<file path="config.mk">
export PLATFORM = ihp-sg13g2
export DESIGN_NAME = dcache_controller
export DESIGN_NICKNAME = d
export VERILOG_FILES = /design/src/rtl/dcache_controller_pkg.sv /design/src/rtl/dcache_controller_tag_sram.sv /design/src/rtl/dcache_controller.sv
export SDC_FILE = /design/constraint.sdc
export NUM_CORES = 1
export LEC_CHECK = 0
export ABC_AREA = 1
export BUFFER_PORTS_ARGS = -buffer_cell sg13g2_buf_4
export CORE_ASPECT_RATIO = 0.7
export CORE_MARGIN = 20
export CORE_UTILIZATION = 45
export CTS_CLUSTER_DIAMETER = 50
export DETAILED_ROUTE_END_ITERATION = 8
export PLACE_DENSITY_LB_ADDON = 0.1
export SLEW_MARGIN = 25
export SYNTH_ARGS = -nofsm -noshare
export SYNTH_HDL_FRONTEND = slang
export SYNTH_HIERARCHICAL = 1
export SYNTH_SLANG_ARGS = --single-unit
export TNS_END_PERCENT = 50
</file>
<file path="constraint.sdc">
create_clock -name clock -period 2.5 [get_ports clock]
set_input_delay 0.5 -clock clock [delete_from_list [all_inputs] [get_ports clock]]
set_output_delay 0.5 -clock clock [all_outputs]
set_load 0.005 [all_outputs]
</file>
<file path="src/rtl/dcache_controller_pkg.sv">
// Shared configuration, derived widths and types for the direct-mapped,
// write-back data-cache controller.
`ifndef DCACHE_INDEX
`define DCACHE_INDEX 3
`endif
`ifndef DCACHE_SIZE
`define DCACHE_SIZE 8
`endif
`ifndef DRAM_BLOCK_SIZE
`define DRAM_BLOCK_SIZE 4
`endif
`ifndef DRAM_WORD_SIZE
`define DRAM_WORD_SIZE 32
`endif
`ifndef DRAM_ADDRESS_SIZE
`define DRAM_ADDRESS_SIZE 12
`endif

package dcache_controller_pkg;

  localparam int DCACHE_INDEX      = `DCACHE_INDEX;
  localparam int DCACHE_SIZE       = `DCACHE_SIZE;
  localparam int DRAM_BLOCK_SIZE   = `DRAM_BLOCK_SIZE;
  localparam int DRAM_WORD_SIZE    = `DRAM_WORD_SIZE;
  localparam int DRAM_ADDRESS_SIZE = `DRAM_ADDRESS_SIZE;
  localparam int DCACHE_OFFSET     = $clog2(DRAM_BLOCK_SIZE);
  localparam int DCACHE_TAG        = DRAM_ADDRESS_SIZE - DCACHE_INDEX - DCACHE_OFFSET;

  typedef enum logic [1:0] {
    COMPARE   = 2'd0,
    WRITEBACK = 2'd1,
    ALLOCATE  = 2'd2
  } state_t;

  typedef logic [DRAM_BLOCK_SIZE-1:0][DRAM_WORD_SIZE-1:0] line_t;

  // Replace one word of a cache line, leaving the rest untouched.
  function automatic line_t merge_word(input line_t line,
                                       input logic [DCACHE_OFFSET-1:0] offset,
                                       input logic [DRAM_WORD_SIZE-1:0] word);
    line_t result;
    result = line;
    result[offset] = word;
    return result;
  endfunction

  function automatic logic [31:0] sat_inc(input logic [31:0] value);
    return (value == 32'hFFFF_FFFF) ? value : value + 32'd1;
  endfunction

endpackage

</file>
<file path="src/rtl/dcache_controller_tag_sram.sv">
// Tag/valid/dirty store: combinational read, single registered write port.
module dcache_tag_sram
  import dcache_controller_pkg::*;
(
  input  logic                    clock,
  input  logic                    reset_n,
  input  logic [DCACHE_INDEX-1:0] rd_index,
  output logic [DCACHE_TAG-1:0]   rd_tag,
  output logic                    rd_valid,
  output logic                    rd_dirty,
  input  logic                    wr_en,
  input  logic [DCACHE_INDEX-1:0] wr_index,
  input  logic [DCACHE_TAG-1:0]   wr_tag,
  input  logic                    wr_dirty
);

  logic [DCACHE_TAG-1:0]  tag_r [DCACHE_SIZE];
  logic [DCACHE_SIZE-1:0] valid_r;
  logic [DCACHE_SIZE-1:0] dirty_r;

  // Array update; every write leaves the entry valid.
  always_ff @(posedge clock or negedge reset_n) begin
    if (!reset_n) begin
      valid_r <= '0;
      dirty_r <= '0;
      for (int i = 0; i < DCACHE_SIZE; i++) begin
        tag_r[i] <= '0;
      end
    end else if (wr_en) begin
      tag_r[wr_index]   <= wr_tag;
      valid_r[wr_index] <= 1'b1;
      dirty_r[wr_index] <= wr_dirty;
    end
  end

  assign rd_tag   = tag_r[rd_index];
  assign rd_valid = valid_r[rd_index];
  assign rd_dirty = dirty_r[rd_index];

endmodule

</file>
<file path="src/rtl/dcache_controller.sv">
// Direct-mapped write-back data-cache controller: COMPARE/WRITEBACK/ALLOCATE
// FSM, same-cycle hits, blocking block fills and saturating statistics.
module dcache_controller
  import dcache_controller_pkg::*;
(
  input  logic                                      clock,
  input  logic                                      reset_n,
  input  logic                                      cpu_req,
  input  logic                                      cpu_we,
  input  logic [DRAM_ADDRESS_SIZE-1:0]              cpu_addr,
  input  logic [DRAM_WORD_SIZE-1:0]                 cpu_wdata,
  output logic [DRAM_WORD_SIZE-1:0]                 cpu_rdata,
  output logic                                      cpu_ready,
  output logic                                      sram_we,
  output logic [DCACHE_INDEX-1:0]                   sram_index,
  output line_t                                     sram_wdata,
  input  line_t                                     sram_rdata,
  output logic                                      mem_req,
  output logic                                      mem_we,
  output logic [DRAM_ADDRESS_SIZE-DCACHE_OFFSET-1:0] mem_addr,
  output line_t                                     mem_wdata,
  input  line_t                                     mem_rdata,
  input  logic                                      mem_ready,
  output logic [31:0]                               hit_count,
  output logic [31:0]                               miss_count,
  output logic [31:0]                               wb_count
);

  state_t                                     state_r;
  logic                                       mem_req_r;
  logic                                       mem_we_r;
  logic [DRAM_ADDRESS_SIZE-DCACHE_OFFSET-1:0] mem_addr_r;
  logic                                       refill_r;
  logic [31:0]                                hit_cnt_r;
  logic [31:0]                                miss_cnt_r;
  logic [31:0]                                wb_cnt_r;

  logic [DCACHE_TAG-1:0]                      cpu_tag_s;
  logic [DCACHE_INDEX-1:0]                    cpu_index_s;
  logic [DCACHE_OFFSET-1:0]                   cpu_offset_s;
  logic [DRAM_ADDRESS_SIZE-DCACHE_OFFSET-1:0] cpu_block_s;
  logic [DCACHE_TAG-1:0]                      rd_tag_s;
  logic                                       rd_valid_s;
  logic                                       rd_dirty_s;
  logic                                       lookup_s;
  logic                                       hit_s;
  logic                                       store_hit_s;
  logic                                       fill_done_s;
  logic                                       wb_done_s;

  dcache_tag_sram u_tag_sram (
    .clock    (clock),
    .reset_n  (reset_n),
    .rd_index (cpu_index_s),
    .rd_tag   (rd_tag_s),
    .rd_valid (rd_valid_s),
    .rd_dirty (rd_dirty_s),
    .wr_en    (sram_we),
    .wr_index (cpu_index_s),
    .wr_tag   (cpu_tag_s),
    .wr_dirty (store_hit_s)
  );

  // Address split and lookup/transfer qualifiers.
  always_comb begin
    cpu_tag_s    = cpu_addr[DRAM_ADDRESS_SIZE-1 -: DCACHE_TAG];
    cpu_index_s  = cpu_addr[DCACHE_OFFSET +: DCACHE_INDEX];
    cpu_offset_s = cpu_addr[DCACHE_OFFSET-1:0];
    cpu_block_s  = cpu_addr[DRAM_ADDRESS_SIZE-1:DCACHE_OFFSET];
    lookup_s     = (state_r == COMPARE) && cpu_req;
    hit_s        = lookup_s && rd_valid_s && (rd_tag_s == cpu_tag_s);
    store_hit_s  = hit_s && cpu_we;
    // mem_req_r gating ignores a stray mem_ready during the inter-transfer gap
    fill_done_s  = (state_r == ALLOCATE) && mem_req_r && mem_ready;
    wb_done_s    = (state_r == WRITEBACK) && mem_req_r && mem_ready;
  end

  // Data SRAM write path and load data.
  always_comb begin
    sram_we = store_hit_s || fill_done_s;
    if (fill_done_s) begin
      sram_wdata = mem_rdata;
    end else if (store_hit_s) begin
      sram_wdata = merge_word(sram_rdata, cpu_offset_s, cpu_wdata);
    end else begin
      sram_wdata = '0;
    end
    if (hit_s && !cpu_we) begin
      cpu_rdata = sram_rdata[cpu_offset_s];
    end else begin
      cpu_rdata = '0;
    end
  end

  assign cpu_ready  = hit_s;
  assign sram_index = cpu_index_s;
  assign mem_req    = mem_req_r;
  assign mem_we     = mem_we_r;
  assign mem_addr   = mem_addr_r;
  assign mem_wdata  = mem_we_r ? sram_rdata : '0;
  assign hit_count  = hit_cnt_r;
  assign miss_count = miss_cnt_r;
  assign wb_count   = wb_cnt_r;

  // Controller FSM with registered DRAM handshake and statistics.
  always_ff @(posedge clock or negedge reset_n) begin
    if (!reset_n) begin
      state_r    <= COMPARE;
      mem_req_r  <= 1'b0;
      mem_we_r   <= 1'b0;
      mem_addr_r <= '0;
      refill_r   <= 1'b0;
      hit_cnt_r  <= 32'd0;
      miss_cnt_r <= 32'd0;
      wb_cnt_r   <= 32'd0;
    end else begin
      case (state_r)
        COMPARE: begin
          if (lookup_s) begin
            // refill_r marks the post-fill re-evaluation, which is not counted
            refill_r <= 1'b0;
            if (hit_s) begin
              if (!refill_r) begin
                hit_cnt_r <= sat_inc(hit_cnt_r);
              end
            end else begin
              if (!refill_r) begin
                miss_cnt_r <= sat_inc(miss_cnt_r);
              end
              mem_req_r <= 1'b1;
              if (rd_valid_s && rd_dirty_s) begin
                state_r    <= WRITEBACK;
                mem_we_r   <= 1'b1;
                mem_addr_r <= {rd_tag_s, cpu_index_s};
              end else begin
                state_r    <= ALLOCATE;
                mem_we_r   <= 1'b0;
                mem_addr_r <= cpu_block_s;
              end
            end
          end
        end
        WRITEBACK: begin
          if (wb_done_s) begin
            // drop mem_req for one cycle before the fill request
            wb_cnt_r   <= sat_inc(wb_cnt_r);
            state_r    <= ALLOCATE;
            mem_req_r  <= 1'b0;
            mem_we_r   <= 1'b0;
            mem_addr_r <= cpu_block_s;
          end
        end
        ALLOCATE: begin
          if (fill_done_s) begin
            state_r   <= COMPARE;
            mem_req_r <= 1'b0;
            refill_r  <= 1'b1;
          end else if (!mem_req_r) begin
            mem_req_r <= 1'b1;
          end
        end
        default: begin
          state_r   <= COMPARE;
          mem_req_r <= 1'b0;
          mem_we_r  <= 1'b0;
        end
      endcase
    end
  end

endmodule

</file>
# --- Yosys cells after proc, flatten, opt, wreduce, memory -nomap -nowiden ---
# Index checks and enable logic that the tools add are counted.
classes:
  addsub: 3
  n_eq_ne: 10
  n_reduce_logical: 26
  order_cmp: 6
  bitwise_logic: 8
  mux: 45
op_table:
  columns: ["cell", "n"]
  rows:
  - ["2-to-1 mux 128 bit", 3]
  - ["bitwise mux 128 bit", 1]
  - ["adder 32 x 1 -> 32 bit (second input constant)", 3]
  - ["== test 32 bit (second input constant)", 3]
  - ["2-to-1 mux 32 bit", 3]
  - ["binary-select mux 32 bit (select 2 bit)", 1]
  - ["demux 32 bit (select 2 bit)", 1]
  - ["bitwise mux 56 bit", 1]
  - ["2-to-1 mux 10 bit", 4]
  - ["binary-select mux 7 bit (select 3 bit)", 1]
  - ["demux 7 bit (select 3 bit)", 1]
  - ["2-to-1 mux 7 bit", 3]
  - ["one-hot mux 10 bit (2 select lines)", 1]
  - ["logical AND 1 bit", 13]
  - ["2-to-1 mux 1 bit", 12]
  - ["AND reduction 4 bit", 3]
  - ["2-to-1 mux 2 bit", 5]
  - ["AND reduction 5 bit", 2]
  - ["AND reduction 3 bit", 3]
  - ["bitwise mux 8 bit", 1]
  - ["inequality test 2 bit (second input constant)", 4]
  - ["bitwise OR 8 bit", 1]
  - ["== test 7 bit", 1]
  - ["binary-select mux 1 bit (select 3 bit)", 2]
  - ["other kinds (18)", 25]
totals:
  out_inout_bits: 401
  register_bits: 183

# --- Longest topological paths before layout ---
# Gate-level depths: netlist of run 1.
logic_depth:
  word_depth: 9
  mapped_depth: 24

# --- By module ---
# The synthesis of run 1 kept the hierarchy.
modules_own_cells:
  columns: ["mod", "cells_each", "area_per_inst_um2", "seq_area_each_um2", "n_inst"]
  rows:
  - ["dcache_controller", 1641, 17848.8, 5437.8, 1]
  - ["dcache_tag_sram", 463, 6673.4, 3527.2, 1]

# --- Worst setup path after synthesis of run 1 ---
# OpenSTA, ideal clock, no wires.
synth_path:
  kind: "input-to-reg"
  from: "input port cpu_addr[4]"
  to: "register u_tag_sram.dirty_r[6]"
  t_arrival_ns: 2.341
  setup_ns: 0.128
  slack_ns: 0.031
  t_required_ns: 2.372
  path_stages: 22
  path_cell_list: "buf_8 > inv_2 > buf_8 > nand2_1 > nand3_1 > nand2_1 > nand2_1 > nand2_1 > xnor2_1 > nand2_1 > nor4_1 > nand2_1 > inv_1 > nand2_1 > buf_1 > buf_1 > nand2_1 > nor2b_2 > nand2b_1 > buf_4 > buf_8 > o21ai_1"
synth_via:
  elab_chain_len: 8
  word_cells_on_any_way: 17
synth_rtl:
  columns: ["element", "line_no", "rtl"]
  rows:
  - ["start, declared", "dcache_controller.sv:10", "input logic [DRAM_ADDRESS_SIZE-1:0] cpu_addr,"]
  - ["NOT 3 -> 4 bit (not written as such)", "dcache_controller_tag_sram.sv:36", "assign rd_tag = tag_r[rd_index];"]
  - ["binary-select mux 7 bit (select 3 bit)", "dcache_controller_tag_sram.sv:36", null]
  - ["2-to-1 mux 7 bit (not written as such) (2 in a row)", "dcache_controller_tag_sram.sv:36", null]
  - ["via rd_tag_s[1]", "dcache_controller.sv:42", "logic [DCACHE_TAG-1:0] rd_tag_s;"]
  - ["== test 7 bit", "dcache_controller.sv:71", "hit_s = lookup_s && rd_valid_s && (rd_tag_s == cpu_tag_s);"]
  - ["logical AND 1 bit", "dcache_controller.sv:71", null]
  - ["logical AND 1 bit", "dcache_controller.sv:72", "store_hit_s = hit_s && cpu_we;"]
  - ["logical OR 1 bit", "dcache_controller.sv:80", "sram_we = store_hit_s || fill_done_s;"]
  - ["via sram_we", "dcache_controller.sv:14", "output logic sram_we,"]
  - ["end signal, assigned by index", "dcache_controller_tag_sram.sv:32", "dirty_r[wr_index] <= wr_dirty;"]
  - ["end, declared", "dcache_controller_tag_sram.sv:19", "logic [DCACHE_SIZE-1:0] dirty_r;"]
# The timed path passes the listed nets, and every way through them passes these cells. The select of a mux whose other input is x is not followed.
# A chain may end at the register's enable or synchronous reset.

==> impl_results.md, run 1 <==
- Status: complete, but fails checks
- Failing checks: fanout limit, setup timing
- RSZ-0062 raised after global routing: yes
- GR Util Metal3: 30.83%
- Sequential area share after synthesis: 36.56%
- Critical Path Stages: 21
- Slowest stage delay, CP: 150 ps
- Post-synth top cells: nand2_1 (585), inv_1 (325), o21ai_1 (295)
- Syn nets: 2409
- Yosys top cell area share: 36.56%
- Switching Share: 26.01%
- Yosys warns: 4
- Area after DPL: 36320 µm²
- CTS buffer count: 49
- P_sw: 3270 µW
- Final Setup Violations: 154
- Gr busiest metal: Metal2
- Worst path arrival time: 2150 ps
- Critical path endpoint category: primary output
- Clock transition at path regs: 20 ps
- Yosys top cell by area: dfrbpq_1
- Reg2reg end: hit_count[21]
- Final worst slack: -153.9 ps
- RR Startpoint: hit_count[0]
- Sequential cell fraction of total power: 39.7%
- Clock share of power: 31.6%
- IO Pins: 706
- Min Tclk post-route: 2654 ps
- Placement Setup Slack: -328.1 ps
- Hold_sp: u_tag_sram/tag_r[38]
- Antenna cells: 0
- Main synth FF type: dfrbpq_1
- First-pass GRT wire length: 151200 µm
- Vias: 18830
- Worst VDD drop: 8.684 mV
- Initial antenna violation count: 0
- Top cell family by delay on the critical path: simple AND/OR/NAND/NOR gates
- Critical Path Most Common Cell: buf_16
- CORE AREA: 52620 µm²
- Vias per cell: 6.109
- DRT Wirelength: 110200 µm
- Htree depth: 5
- R2R Setup Slk: 30 ps
- TritonCTS Sinks: 183
- Pin slew with the least headroom to its limit: 288.5 ps
- Die Wd: 319.0 µm
- Full die area: 75070 µm²
- P_leak: 1.183 µW
- Wire per inst: 35.73 µm
- Area grow syn2layout: 63.92%
- Total track usage: 18.30%
- Max-Cap Viols: 0
- Hold path endpoint: u_tag_sram/tag_r[38]
- Critical Path Fanout Max: 8
- Tap cells: 0
- PwrDens: 312.7 nW/µm²
- DP HPWL: 93280 µm
- Slowest cell on crit path: buf_4
- Max Freq: 376.8 MHz
- Root Driver: buf_16
- Final ANT Viol Nets: 0
- Tcrit/Tclk final: 106.2%
- #FFs+latches synth: 183
- Residual DRC count: 0
- Metal2 GRT Util: 41.01%
- Layout cell share with drive strength beyond 1: 32.18%
- Post-synthesis cell count: 2104
- Worst min path class: flip-flop to flip-flop
- Mapped cell area: 24520 µm²
- Worst Hold Depth: 2
- Synth cell types: 34
- Initial core utilization: 46.61%
- Worst skew pair latency: 290 ps
- GPL Wtd Cong: 0.7325
- Vias in the first global route: 17930
- Fin. Hold Viols: 0
- Most common cell in the netlist: nand2_1
- Clock Path Buffers: 3
- Synth area leaders: dfrbpq_1 (37%), nand2_1 (17%), o21ai_1 (11%)
- FP Rows: 50
- Max-fanout violation count: 1
- Cell chain of the critical path: buf_16 -> buf_16 -> buf_16 -> nor2_2 -> nor2b_1 -> nand2_2 -> nand2_2 -> nand2_2 -> nand2_2 -> inv_2 -> nor2_2 -> or2_1 -> nor4_2 -> nand2_1 -> inv_2 -> nand2_2 -> buf_16 -> buf_16 -> buf_16 -> o21ai_1 -> buf_4
- Syn Area/Cell: 11.66 µm²
- Metal4 Usage GRT: 1.581%
- CP required: 2000 ps
- Internal power: 9300 µW
- Drt initial violations: 1547
- Reg2Reg Depth: 19
- Grt ovf: 0
- CP Class: input port to primary output
- Finished Cell Area: 40200 µm²
- Worst Setup Start Kind: input port
- Clk_skew: 6.476 ps
- Worst Path Buf+Inv: 9
- CTS tree: done
- Fin nets: 3381
- Pin count of the biggest net entering global routing: 17
- Comb power frac: 28.7%
- Worst relative slew slack: 88.50%
- Iteration count of the initial detailed-routing pass: 5
- Die height: 235.3 µm
- Max Slew Vio Count: 0
- Port Buffers: 705
==> layout by cell type, fill, tap and decap left out, drive strengths merged <==
cell type / synthesis / routed
nand3b: 2 / 2
dfrbpq: 183 / 183
nor2b: 31 / 31
inv: 328 / 337
xnor2: 48 / 48
and3: 2 / 2
a21o: 2 / 2
a22oi: 34 / 34
o21ai: 295 / 295
buf: 125 / 1095
and2: 2 / 2
nand2b: 27 / 27
nor2: 173 / 173
nand3: 44 / 44
nor4: 5 / 5
mux2: 3 / 3
nand2: 599 / 599
a21oi: 146 / 146
nor3: 19 / 19
or2: 2 / 2
xor2: 18 / 18
nand4: 16 / 16
==> worst reg2reg max path: cells and delay by family (launching register included) <==
| family | cells | stage delay (ps) |
|---|---|---|
| AOI/OAI and AO/OA | 1 | 40 |
| DFF | 1 | 190 |
| and+or+nand+nor | 13 | 1680 |
| buffers and inverters | 5 | 450 |
==> what timing repair did <==
| item | in CTS | in global routing |
|---|---|---|
| gates cloned | 0 | 0 |
| setup endpoints to repair | 193 | 265 |
| hold buffers | 0 | 0 |
| resized for setup | 76 | 114 |
| setup buffers | 13 | 36 |
| pin swaps | 27 | 37 |
==> flip-flops by register name, indices dropped and copies added, names as in the netlist, 2 cells and up <==
register,flops
u_tag_sram/tag_r,56
miss_count,32
u_tag_sram/dirty_r,8
state_r,2
wb_count,32
u_tag_sram/valid_r,8
mem_addr,10
hit_count,32
==> how the worst max path moves through the flow <==
stage / from / end / slack [ps]
final: cpu_addr[4] / sram_wdata[52] / -150
after global routing: cpu_addr[4] / sram_wdata[49] / -270
after CTS: cpu_addr[4] / sram_wdata[52] / -140
after detailed placement: cpu_addr[4] / sram_wdata[52] / -330
after global placement: cpu_addr[4] / cpu_rdata[24] / -240
after floorplan: cpu_addr[4] / u_tag_sram/dirty_r[6] / 30
==> through the flow <==
| stage | util, % | TNS [ps] | power [µW] | hold WS, ps | std cells |
|---|---|---|---|---|---|
| after floorplan | - | 0 | 6258 | 262.1 | 2104 |
| after global placement | 69.02 | -26990 | 8306 | 276.6 | 2980 |
| after detailed placement | 69.02 | -46080 | 8371 | 279.0 | 2980 |
| after CTS | 74.36 | -11490 | 12440 | 286.7 | 3051 |
| after global routing | 76.40 | -33870 | 13030 | 297.9 | 3083 |
| final | 76.40 | -11270 | 12570 | 286.5 | 3083 |
==> power groups by stage <==
stage	registers [µW]	clock network, µW	logic [µW]
after floorplan	4910	0	1350
after global placement	4980	0	3330
after detailed placement	4990	0	3380
after CTS	4970	3980	3490
after global routing	5030	4130	3870
final	4980	3970	3610
==> per-layer routing <==
layer   share of wire, %  wire, µm  vias to the layer above
Metal2                44     48560                     9014
Metal3                46     51130                     1049
Metal4               7.9      8668                       78
Metal1                 -         -                     8693
Metal5               1.6      1798                        -
==> cells by family (layout without fill, tap and decap cells) <==
| family | Yosys count | in the layout | synth area share, % |
|---|---|---|---|
| DFF | 183 | 183 | 36.56 |
| and+or+nand+nor | 922 | 922 | 29.20 |
| muxes | 3 | 3 | 0.2220 |
| AOI/OAI and AO/OA | 477 | 477 | 17.94 |
| buffers and inverters | 453 | 1432 | 12.16 |
| xor gates and xnor gates | 66 | 66 | 3.907 |
==> layout make-up <==
class                      instances  area (µm²)
clock buffer                      49        2223
clock inverter                     9       48.99
fill                            2319       12420
inverter                         328        1829
multi-input combinational       1468       13000
sequential                       183        8974
timing repair buffer            1046       14120
(Power assumes the default switching activity.)
==> run 2, diff against run 1 <==
--- a/config.mk
+++ b/config.mk
@@ -12,6 +12,7 @@
 export CORE_UTILIZATION = 45
 export CTS_CLUSTER_DIAMETER = 50
 export DETAILED_ROUTE_END_ITERATION = 8
+export MAX_ROUTING_LAYER = Metal4
 export PLACE_DENSITY_LB_ADDON = 0.1
 export SLEW_MARGIN = 25
 export SYNTH_ARGS = -nofsm -noshare
==> run 2 against run 1 <==
  * The flow still finishes with violations (fanout limit, setup timing)
  * Global-route usage increased by 7.1 points
  * Sequential power about the same
  * Register-to-register slack better by 50 ps
  * Die area stayed put
  * Sequential cell count unchanged
  * Worst hold slack barely moved
  * Critical path depth stayed put
  * Combinational power barely moved
  * Power about the same
  * Sequential share of layout area increased by 0.085 points
  * Wire length down 0.11%
  * Count of clock-buffer cells in the layout unchanged
  * Critical endpoint is now sram_wdata[90]
  * Largest power group unchanged
==> impl_results.md, run 2 (synthesized netlist as in run 1, its figures left out) <==
- Initial core utilization: 46.61% (unchanged)
- Setup TNS: -12920 ps (-1659 ps)
- Failing checks: fanout limit, setup timing
- Grt ovf: 0 (unchanged)
- Critical Path Fanout Max: 8 (unchanged)
- Wire per inst: 35.72 µm (about the same)
- Worst min path class: flip-flop to flip-flop
- TritonCTS Sinks: 183 (unchanged)
- Worst path arrival time: 2180 ps (+30 ps)
- Full die area: 75070 µm² (unchanged)
- Slowest cell on crit path: o21ai_1
- Pin count of the biggest net entering global routing: 17 (unchanged)
- Max Slew Vio Count: 0 (unchanged)
- Final Setup Violations: 158 (+2.6%)
- Initial antenna violation count: 0 (unchanged)
- Worst skew pair latency: 290 ps (about the same)
- Biggest register: u_tag_sram/tag_r
- Clk_skew: 7.314 ps (+0.8380 ps)
- Hold Buf Count CTS: 0 (unchanged)
- Vias in the first global route: 18080 (+0.83%)
- Tap cells: 0 (unchanged)
- Max-Cap Viols: 0 (unchanged)
- Worst relative slew slack: 88.83% (+0.33 points)
- Iteration count of the initial detailed-routing pass: 5 (unchanged)
- CP Class: input port to primary output
- Total track usage: 25.39% (+7.1 points)
- Port Buffers: 705 (unchanged)
- GPL Wtd Cong: 0.9340 (+28%)
- Max reg flops: 56 (unchanged)
- DRT Wirelength: 110000 µm (-0.11%)
- P_leak: 1.186 µW (+0.21%)
- Commonest non-fill, non-tap cell in the layout: buf_4
- Final Power: 12580 µW (about the same)
- Worst Setup Start Kind: input port
- CTS tree: done
- RR Startpoint: miss_count[1]
- WHS: 286.4 ps (-0.08500 ps)
- Fin nets: 3378 (-0.089%)
- Drt initial violations: 1700 (+9.9%)
- Htree depth: 5 (unchanged)
- Pin slew with the least headroom to its limit: 280.1 ps (-8.398 ps)
- Filler cells: 2342 (+0.99%)
- Fin. Hold Viols: 0 (unchanged)
- Worst Hold Depth: 2 (unchanged)
- Die height: 235.3 µm (unchanged)
- Critical Path Most Common Cell: nand2_2
- Vias: 19010 (+0.94%)
- Slowest stage delay, CP: 160 ps (about the same)
- Reg2Reg Depth: 19 (unchanged)
- FP Rows: 50 (unchanged)
- Critical path endpoint category: primary output
- CORE AREA: 52620 µm² (unchanged)
- First-pass GRT wire length: 152900 µm (+1.1%)
- Tcrit/Tclk final: 107.2% (+1.0 points)
- Worst VDD drop: 8.670 mV (-0.16%)
- Final ANT Viol Nets: 0 (unchanged)
- Layout cell share with drive strength beyond 1: 32.18% (about the same)
- IO Pins: 706 (unchanged)
- Min Tclk post-route: 2680 ps (+25.64 ps)
- Root Driver: buf_16
- Clock transition at path regs: 20 ps (about the same)
- Hold_sp: u_tag_sram/tag_r[38]
- Status: complete, but fails checks
- Die Wd: 319.0 µm (unchanged)
- Max-fanout violation count: 1 (unchanged)
- RSZ-0062 raised after global routing: yes
- R2R Setup Slk: 80 ps (+50 ps)
- CTS buffer count: 49 (unchanged)
- Final worst slack: -179.5 ps (-25.64 ps)
- Most frequent cells in the layout: buf_4 (719), nand2_1 (546), inv_1 (325)
- Cell chain of the critical path: buf_16 -> buf_16 -> buf_16 -> nor2_2 -> nor2b_1 -> nand2_2 -> nand2_2 -> nand2_2 -> nand2_2 -> inv_2 -> nor2_2 -> or2_1 -> nor4_2 -> nand2_1 -> inv_2 -> nand2_2 -> buf_8 -> buf_8 -> buf_8 -> o21ai_1 -> buf_4
- Max Freq: 373.2 MHz (-0.96%)
- Vias per cell: 6.172 (+1.0%)
- Antenna cells: 0 (unchanged)
- Area grow syn2layout: 63.30%
- Hold path endpoint: u_tag_sram/tag_r[38]
- Reg2reg end: miss_count[7]
- Residual DRC count: 0 (unchanged)
- DP HPWL: 93280 µm (unchanged)
- Clock Path Buffers: 3 (unchanged)
- CP required: 2000 ps (about the same)
- PwrDens: 314.1 nW/µm² (+0.44%)
run 2: changes by cell type in the layout (fill, tap and decap cells not counted):
cell / before / now
buf_16: 66 / 62
a21oi_1: 113 / 114
buf_4: 718 / 719
buf_2: 28 / 30
buf_8: 38 / 39
buf_1: 245 / 242
a21oi_2: 33 / 32
run 2: how the worst max path moves through the flow:
stage,startpoint,end,slack (ps),cells after the start
after global routing,cpu_addr[4],sram_wdata[52],-270,21
after floorplan,cpu_addr[4],u_tag_sram/dirty_r[6],30,22
final,cpu_addr[4],sram_wdata[90],-180,21
after detailed placement,cpu_addr[4],sram_wdata[52],-330,20
after CTS,cpu_addr[4],sram_wdata[52],-140,21
after global placement,cpu_addr[4],cpu_rdata[24],-240,19
run 2: final cells by class:
type / count / area [µm²] / share of cell area, %
multi-input cells: 1468 / 13000 / 32.46
clock inverters: 9 / 48.99 / 0.1223
clock buffers: 49 / 2223 / 5.550
inverters: 328 / 1829 / 4.567
repair buffers: 1043 / 13970 / 34.89
flip-flops and latches: 183 / 8974 / 22.41
run 2: per-layer routing:
metal / GRT usage (%) / share of wire [%] / wire length (µm)
Metal2: 42.27 / 45 / 49590
Metal3: 31.78 / 48 / 52920
Metal4: 0.2654 / 6.8 / 7521
Metal5: - / 0 / 0
run 2: timing repair:
| action | 4_1_cts | 5_1_grt |
|---|---|---|
| endpoints found under the setup margin | 193 | 265 |
| setup buffers | 13 | 33 |
| pin swaps | 27 | 37 |
| resized for setup | 76 | 107 |
run 2: worst max-delay path: cells and delay by family:
family / cells / cell delay (ps)
AO/OA/AOI/OAI: 1 / 160
buffers and inverters: 9 / 760
AND/OR/NAND/NOR: 11 / 740
run 2: per-stage QoR:
stage / cell area (µm²) / utilization, % / instances / setup slack, ps
after floorplan: 24520 / - / 2104 / 31.05
after global placement: 36320 / 69.02 / 2980 / -238.0
after detailed placement: 36320 / 69.02 / 2980 / -328.1
after CTS: 39130 / 74.36 / 3051 / -144.4
after global routing: 40050 / 76.11 / 3080 / -271.0
final: 40050 / 76.11 / 3080 / -179.5
run 2: power by group:
group,internal (µW),switching (µW)
logic,1720,1900
clock network,2850,1120
registers,4730,254
==> run 3, diff against run 2 <==
--- a/config.mk
+++ b/config.mk
@@ -6,6 +6,7 @@
 export NUM_CORES = 1
 export LEC_CHECK = 0
 export ABC_AREA = 1
+export ABC_CLOCK_PERIOD_IN_PS = 2500
 export BUFFER_PORTS_ARGS = -buffer_cell sg13g2_buf_4
 export CORE_ASPECT_RATIO = 0.7
 export CORE_MARGIN = 20
@@ -19,4 +20,4 @@
 export SYNTH_HDL_FRONTEND = slang
 export SYNTH_HIERARCHICAL = 1
 export SYNTH_SLANG_ARGS = --single-unit
-export TNS_END_PERCENT = 50
+export TNS_END_PERCENT = 10
==> run 3 against run 2 <==
  * The run still ends with fanout limit, setup timing unresolved
  * Combinational power hardly changed
  * Die area stayed put
  * Setup slack better by 14 ps
  * Design area is 0.67% lower
  * Sequential cell count stayed put
  * Sequential power hardly changed
  * Non-clock buffer count is 16 lower
  * Via count is 0.94% lower
  * Worst hold slack hardly changed
  * Critical path type unchanged
  * Critical endpoint unchanged
  * Largest cell class unchanged
==> impl_results.md, run 3 (synthesized netlist as in run 1, its figures left out) <==
- Worst skew pair latency: 290 ps (about the same)
- Max Slew Vio Count: 0 (unchanged)
- Crit path from: cpu_addr[4]
- Grt ovf: 0 (unchanged)
- GR Util Metal3: 31.77% (about the same)
- Tap cells: 0 (unchanged)
- Drt initial violations: 1573 (-7.5%)
- FP Rows: 50 (unchanged)
- Biggest register: u_tag_sram/tag_r
- Clock Path Buffers: 3 (unchanged)
- GPL Wtd Cong: 0.9340 (unchanged)
- Worst VDD drop: 11.01 mV (+27%)
- Final Power: 12570 µW (about the same)
- R2R Setup Slk: 50 ps (-30 ps)
- PwrDens: 315.9 nW/µm² (+0.57%)
- Tcrit/Tclk final: 106.6% (-0.55 points)
- Wire per inst: 35.72 µm (about the same)
- DP HPWL: 93280 µm (unchanged)
- Die Wd: 319.0 µm (unchanged)
- Final worst slack: -165.9 ps (+13.65 ps)
- Reg2reg end: miss_count[7]
- Iteration count of the initial detailed-routing pass: 6 (+1)
- Hold_sp: u_tag_sram/tag_r[38]
- Antenna cells: 0 (unchanged)
- CTS buffer count: 49 (unchanged)
- Final Setup Violations: 150 (-5.1%)
- Area after DPL: 36320 µm² (unchanged)
- Pin slew with the least headroom to its limit: 287.9 ps (+7.845 ps)
- Placement Setup Slack: -328.1 ps (unchanged)
- Residual DRC count: 0 (unchanged)
- Status: complete, but fails checks
- Full die area: 75070 µm² (unchanged)
- Critical Path Fanout Max: 8 (unchanged)
- IO Pins: 706 (unchanged)
- TritonCTS Sinks: 183 (unchanged)
- First-pass GRT wire length: 152900 µm (about the same)
- Layout cell share with drive strength beyond 1: 32.18% (about the same)
- Root Driver: buf_16
- Worst min path class: flip-flop to flip-flop
- Worst Setup Start Kind: input port
- Worst relative slew slack: 88.52% (-0.31 points)
- Vias per cell: 6.147 (-0.42%)
- Pin count of the biggest net entering global routing: 17 (unchanged)
- Initial antenna violation count: 0 (unchanged)
- Total track usage: 25.38% (about the same)
- Metal4 Usage GRT: 0.2654% (unchanged)
- Max reg flops: 56 (unchanged)
- Port Buffers: 705 (unchanged)
- CORE AREA: 52620 µm² (unchanged)
- CP required: 2000 ps (about the same)
- Min Tclk post-route: 2666 ps (-13.65 ps)
- Htree depth: 5 (unchanged)
- Critical path endpoint category: primary output
- Vias in the first global route: 18060 (-0.12%)
- Area grow syn2layout: 62.22%
- DRT Wirelength: 109400 µm (-0.54%)
- Cell total after placement: 2980 (unchanged)
- Fin nets: 3362 (-0.47%)
- Clock transition at path regs: 20 ps (about the same)
- Gr busiest metal: Metal2
- Max-fanout violation count: 1 (unchanged)
- RR Startpoint: miss_count[1]
- RSZ-0062 raised after global routing: yes
- Max Freq: 375.1 MHz (+0.51%)
- Max-Cap Viols: 0 (unchanged)
- CP Class: input port to primary output
- Initial core utilization: 46.61% (unchanged)
- Worst path arrival time: 2170 ps (about the same)
- P_leak: 1.197 µW (+0.98%)
- Hold path endpoint: u_tag_sram/tag_r[38]
- Clk_skew: 6.971 ps (-0.3425 ps)
- Vias: 18830 (-0.94%)
- Worst Hold Depth: 2 (unchanged)
- Commonest non-fill, non-tap cell in the layout: buf_4
- Finished Cell Area: 39780 µm² (-0.67%)
- Final ANT Viol Nets: 0 (unchanged)
- Final Non-Filler Cells: 3064 (-0.52%)
- Fin. Hold Viols: 0 (unchanged)
- CTS tree: done
- Failing checks: fanout limit, setup timing
- Reg2Reg Depth: 19 (unchanged)
- Metal2 GRT Util: 42.24% (about the same)
- Die height: 235.3 µm (unchanged)
- Most frequent cells in the layout: buf_4 (721), nand2_1 (547), inv_1 (325)
[run 3: worst max path at each step]
stage | to | depth (start not counted) | slack, ps
after detailed placement | sram_wdata[52] | 20 | -330
after global routing | sram_wdata[52] | 21 | -260
after floorplan | u_tag_sram/dirty_r[6] | 22 | 30
final | sram_wdata[90] | 18 | -170
after global placement | cpu_rdata[24] | 19 | -240
after CTS | sram_wdata[52] | 21 | -140
[run 3: per-layer routing]
layer   part of all wire (%)  wire, µm  vias up
Metal5                     0         0        -
Metal1                     -         -     8650
Metal3                    48     52780      984
Metal2                    45     49570     9199
Metal4                   6.5      7084        0
[run 3: final cells by class]
| type | count | area (µm²) |
|---|---|---|
| Sequential cell | 183 | 8974 |
| Multi-Input combinational cell | 1468 | 12990 |
| Inverter | 328 | 1829 |
| Fill cell | 2364 | 12840 |
| Clock buffer | 49 | 2223 |
| Timing Repair Buffer | 1027 | 13720 |
| Clock inverter | 9 | 48.99 |
[run 3: report_power, final]
part           switching (µW)  internal [µW]
combinational            1890           1720
clock                    1120           2850
sequential                256           4730
[run 3: repair_timing]
item,CTS,global route
setup endpoints to repair,193,265
setup buffers,12,14
pin swaps,24,27
resized for setup,75,95
hold buffers,0,0
[run 3: per-stage QoR]
| step | setup TNS [ps] | hold slack, ps | utilization [%] |
|---|---|---|---|
| 6_report | -10740 | 286.2 | 75.60 |
| 2_1_floorplan | 0 | 262.1 | - |
| 3_3_place_gp | -26990 | 276.6 | 69.02 |
| 4_1_cts | -11510 | 286.7 | 74.34 |
| 5_1_grt | -33170 | 297.9 | 75.60 |
| 3_5_place_dp | -46080 | 279.0 | 69.02 |
[run 3: critical path, stage by stage]
cell and delay (ps):
buf_16 60, buf_4 110, nand2_1 60, nand3_1 50, nand2_1 60, nand2_1 60
nand2_2 90, xnor2_1 120, nand2_2 80, nor4_2 150, nand2_1 90, inv_2 50
nand2_2 70, buf_8 120, buf_8 100, buf_8 80, o21ai_1 160, buf_4 150
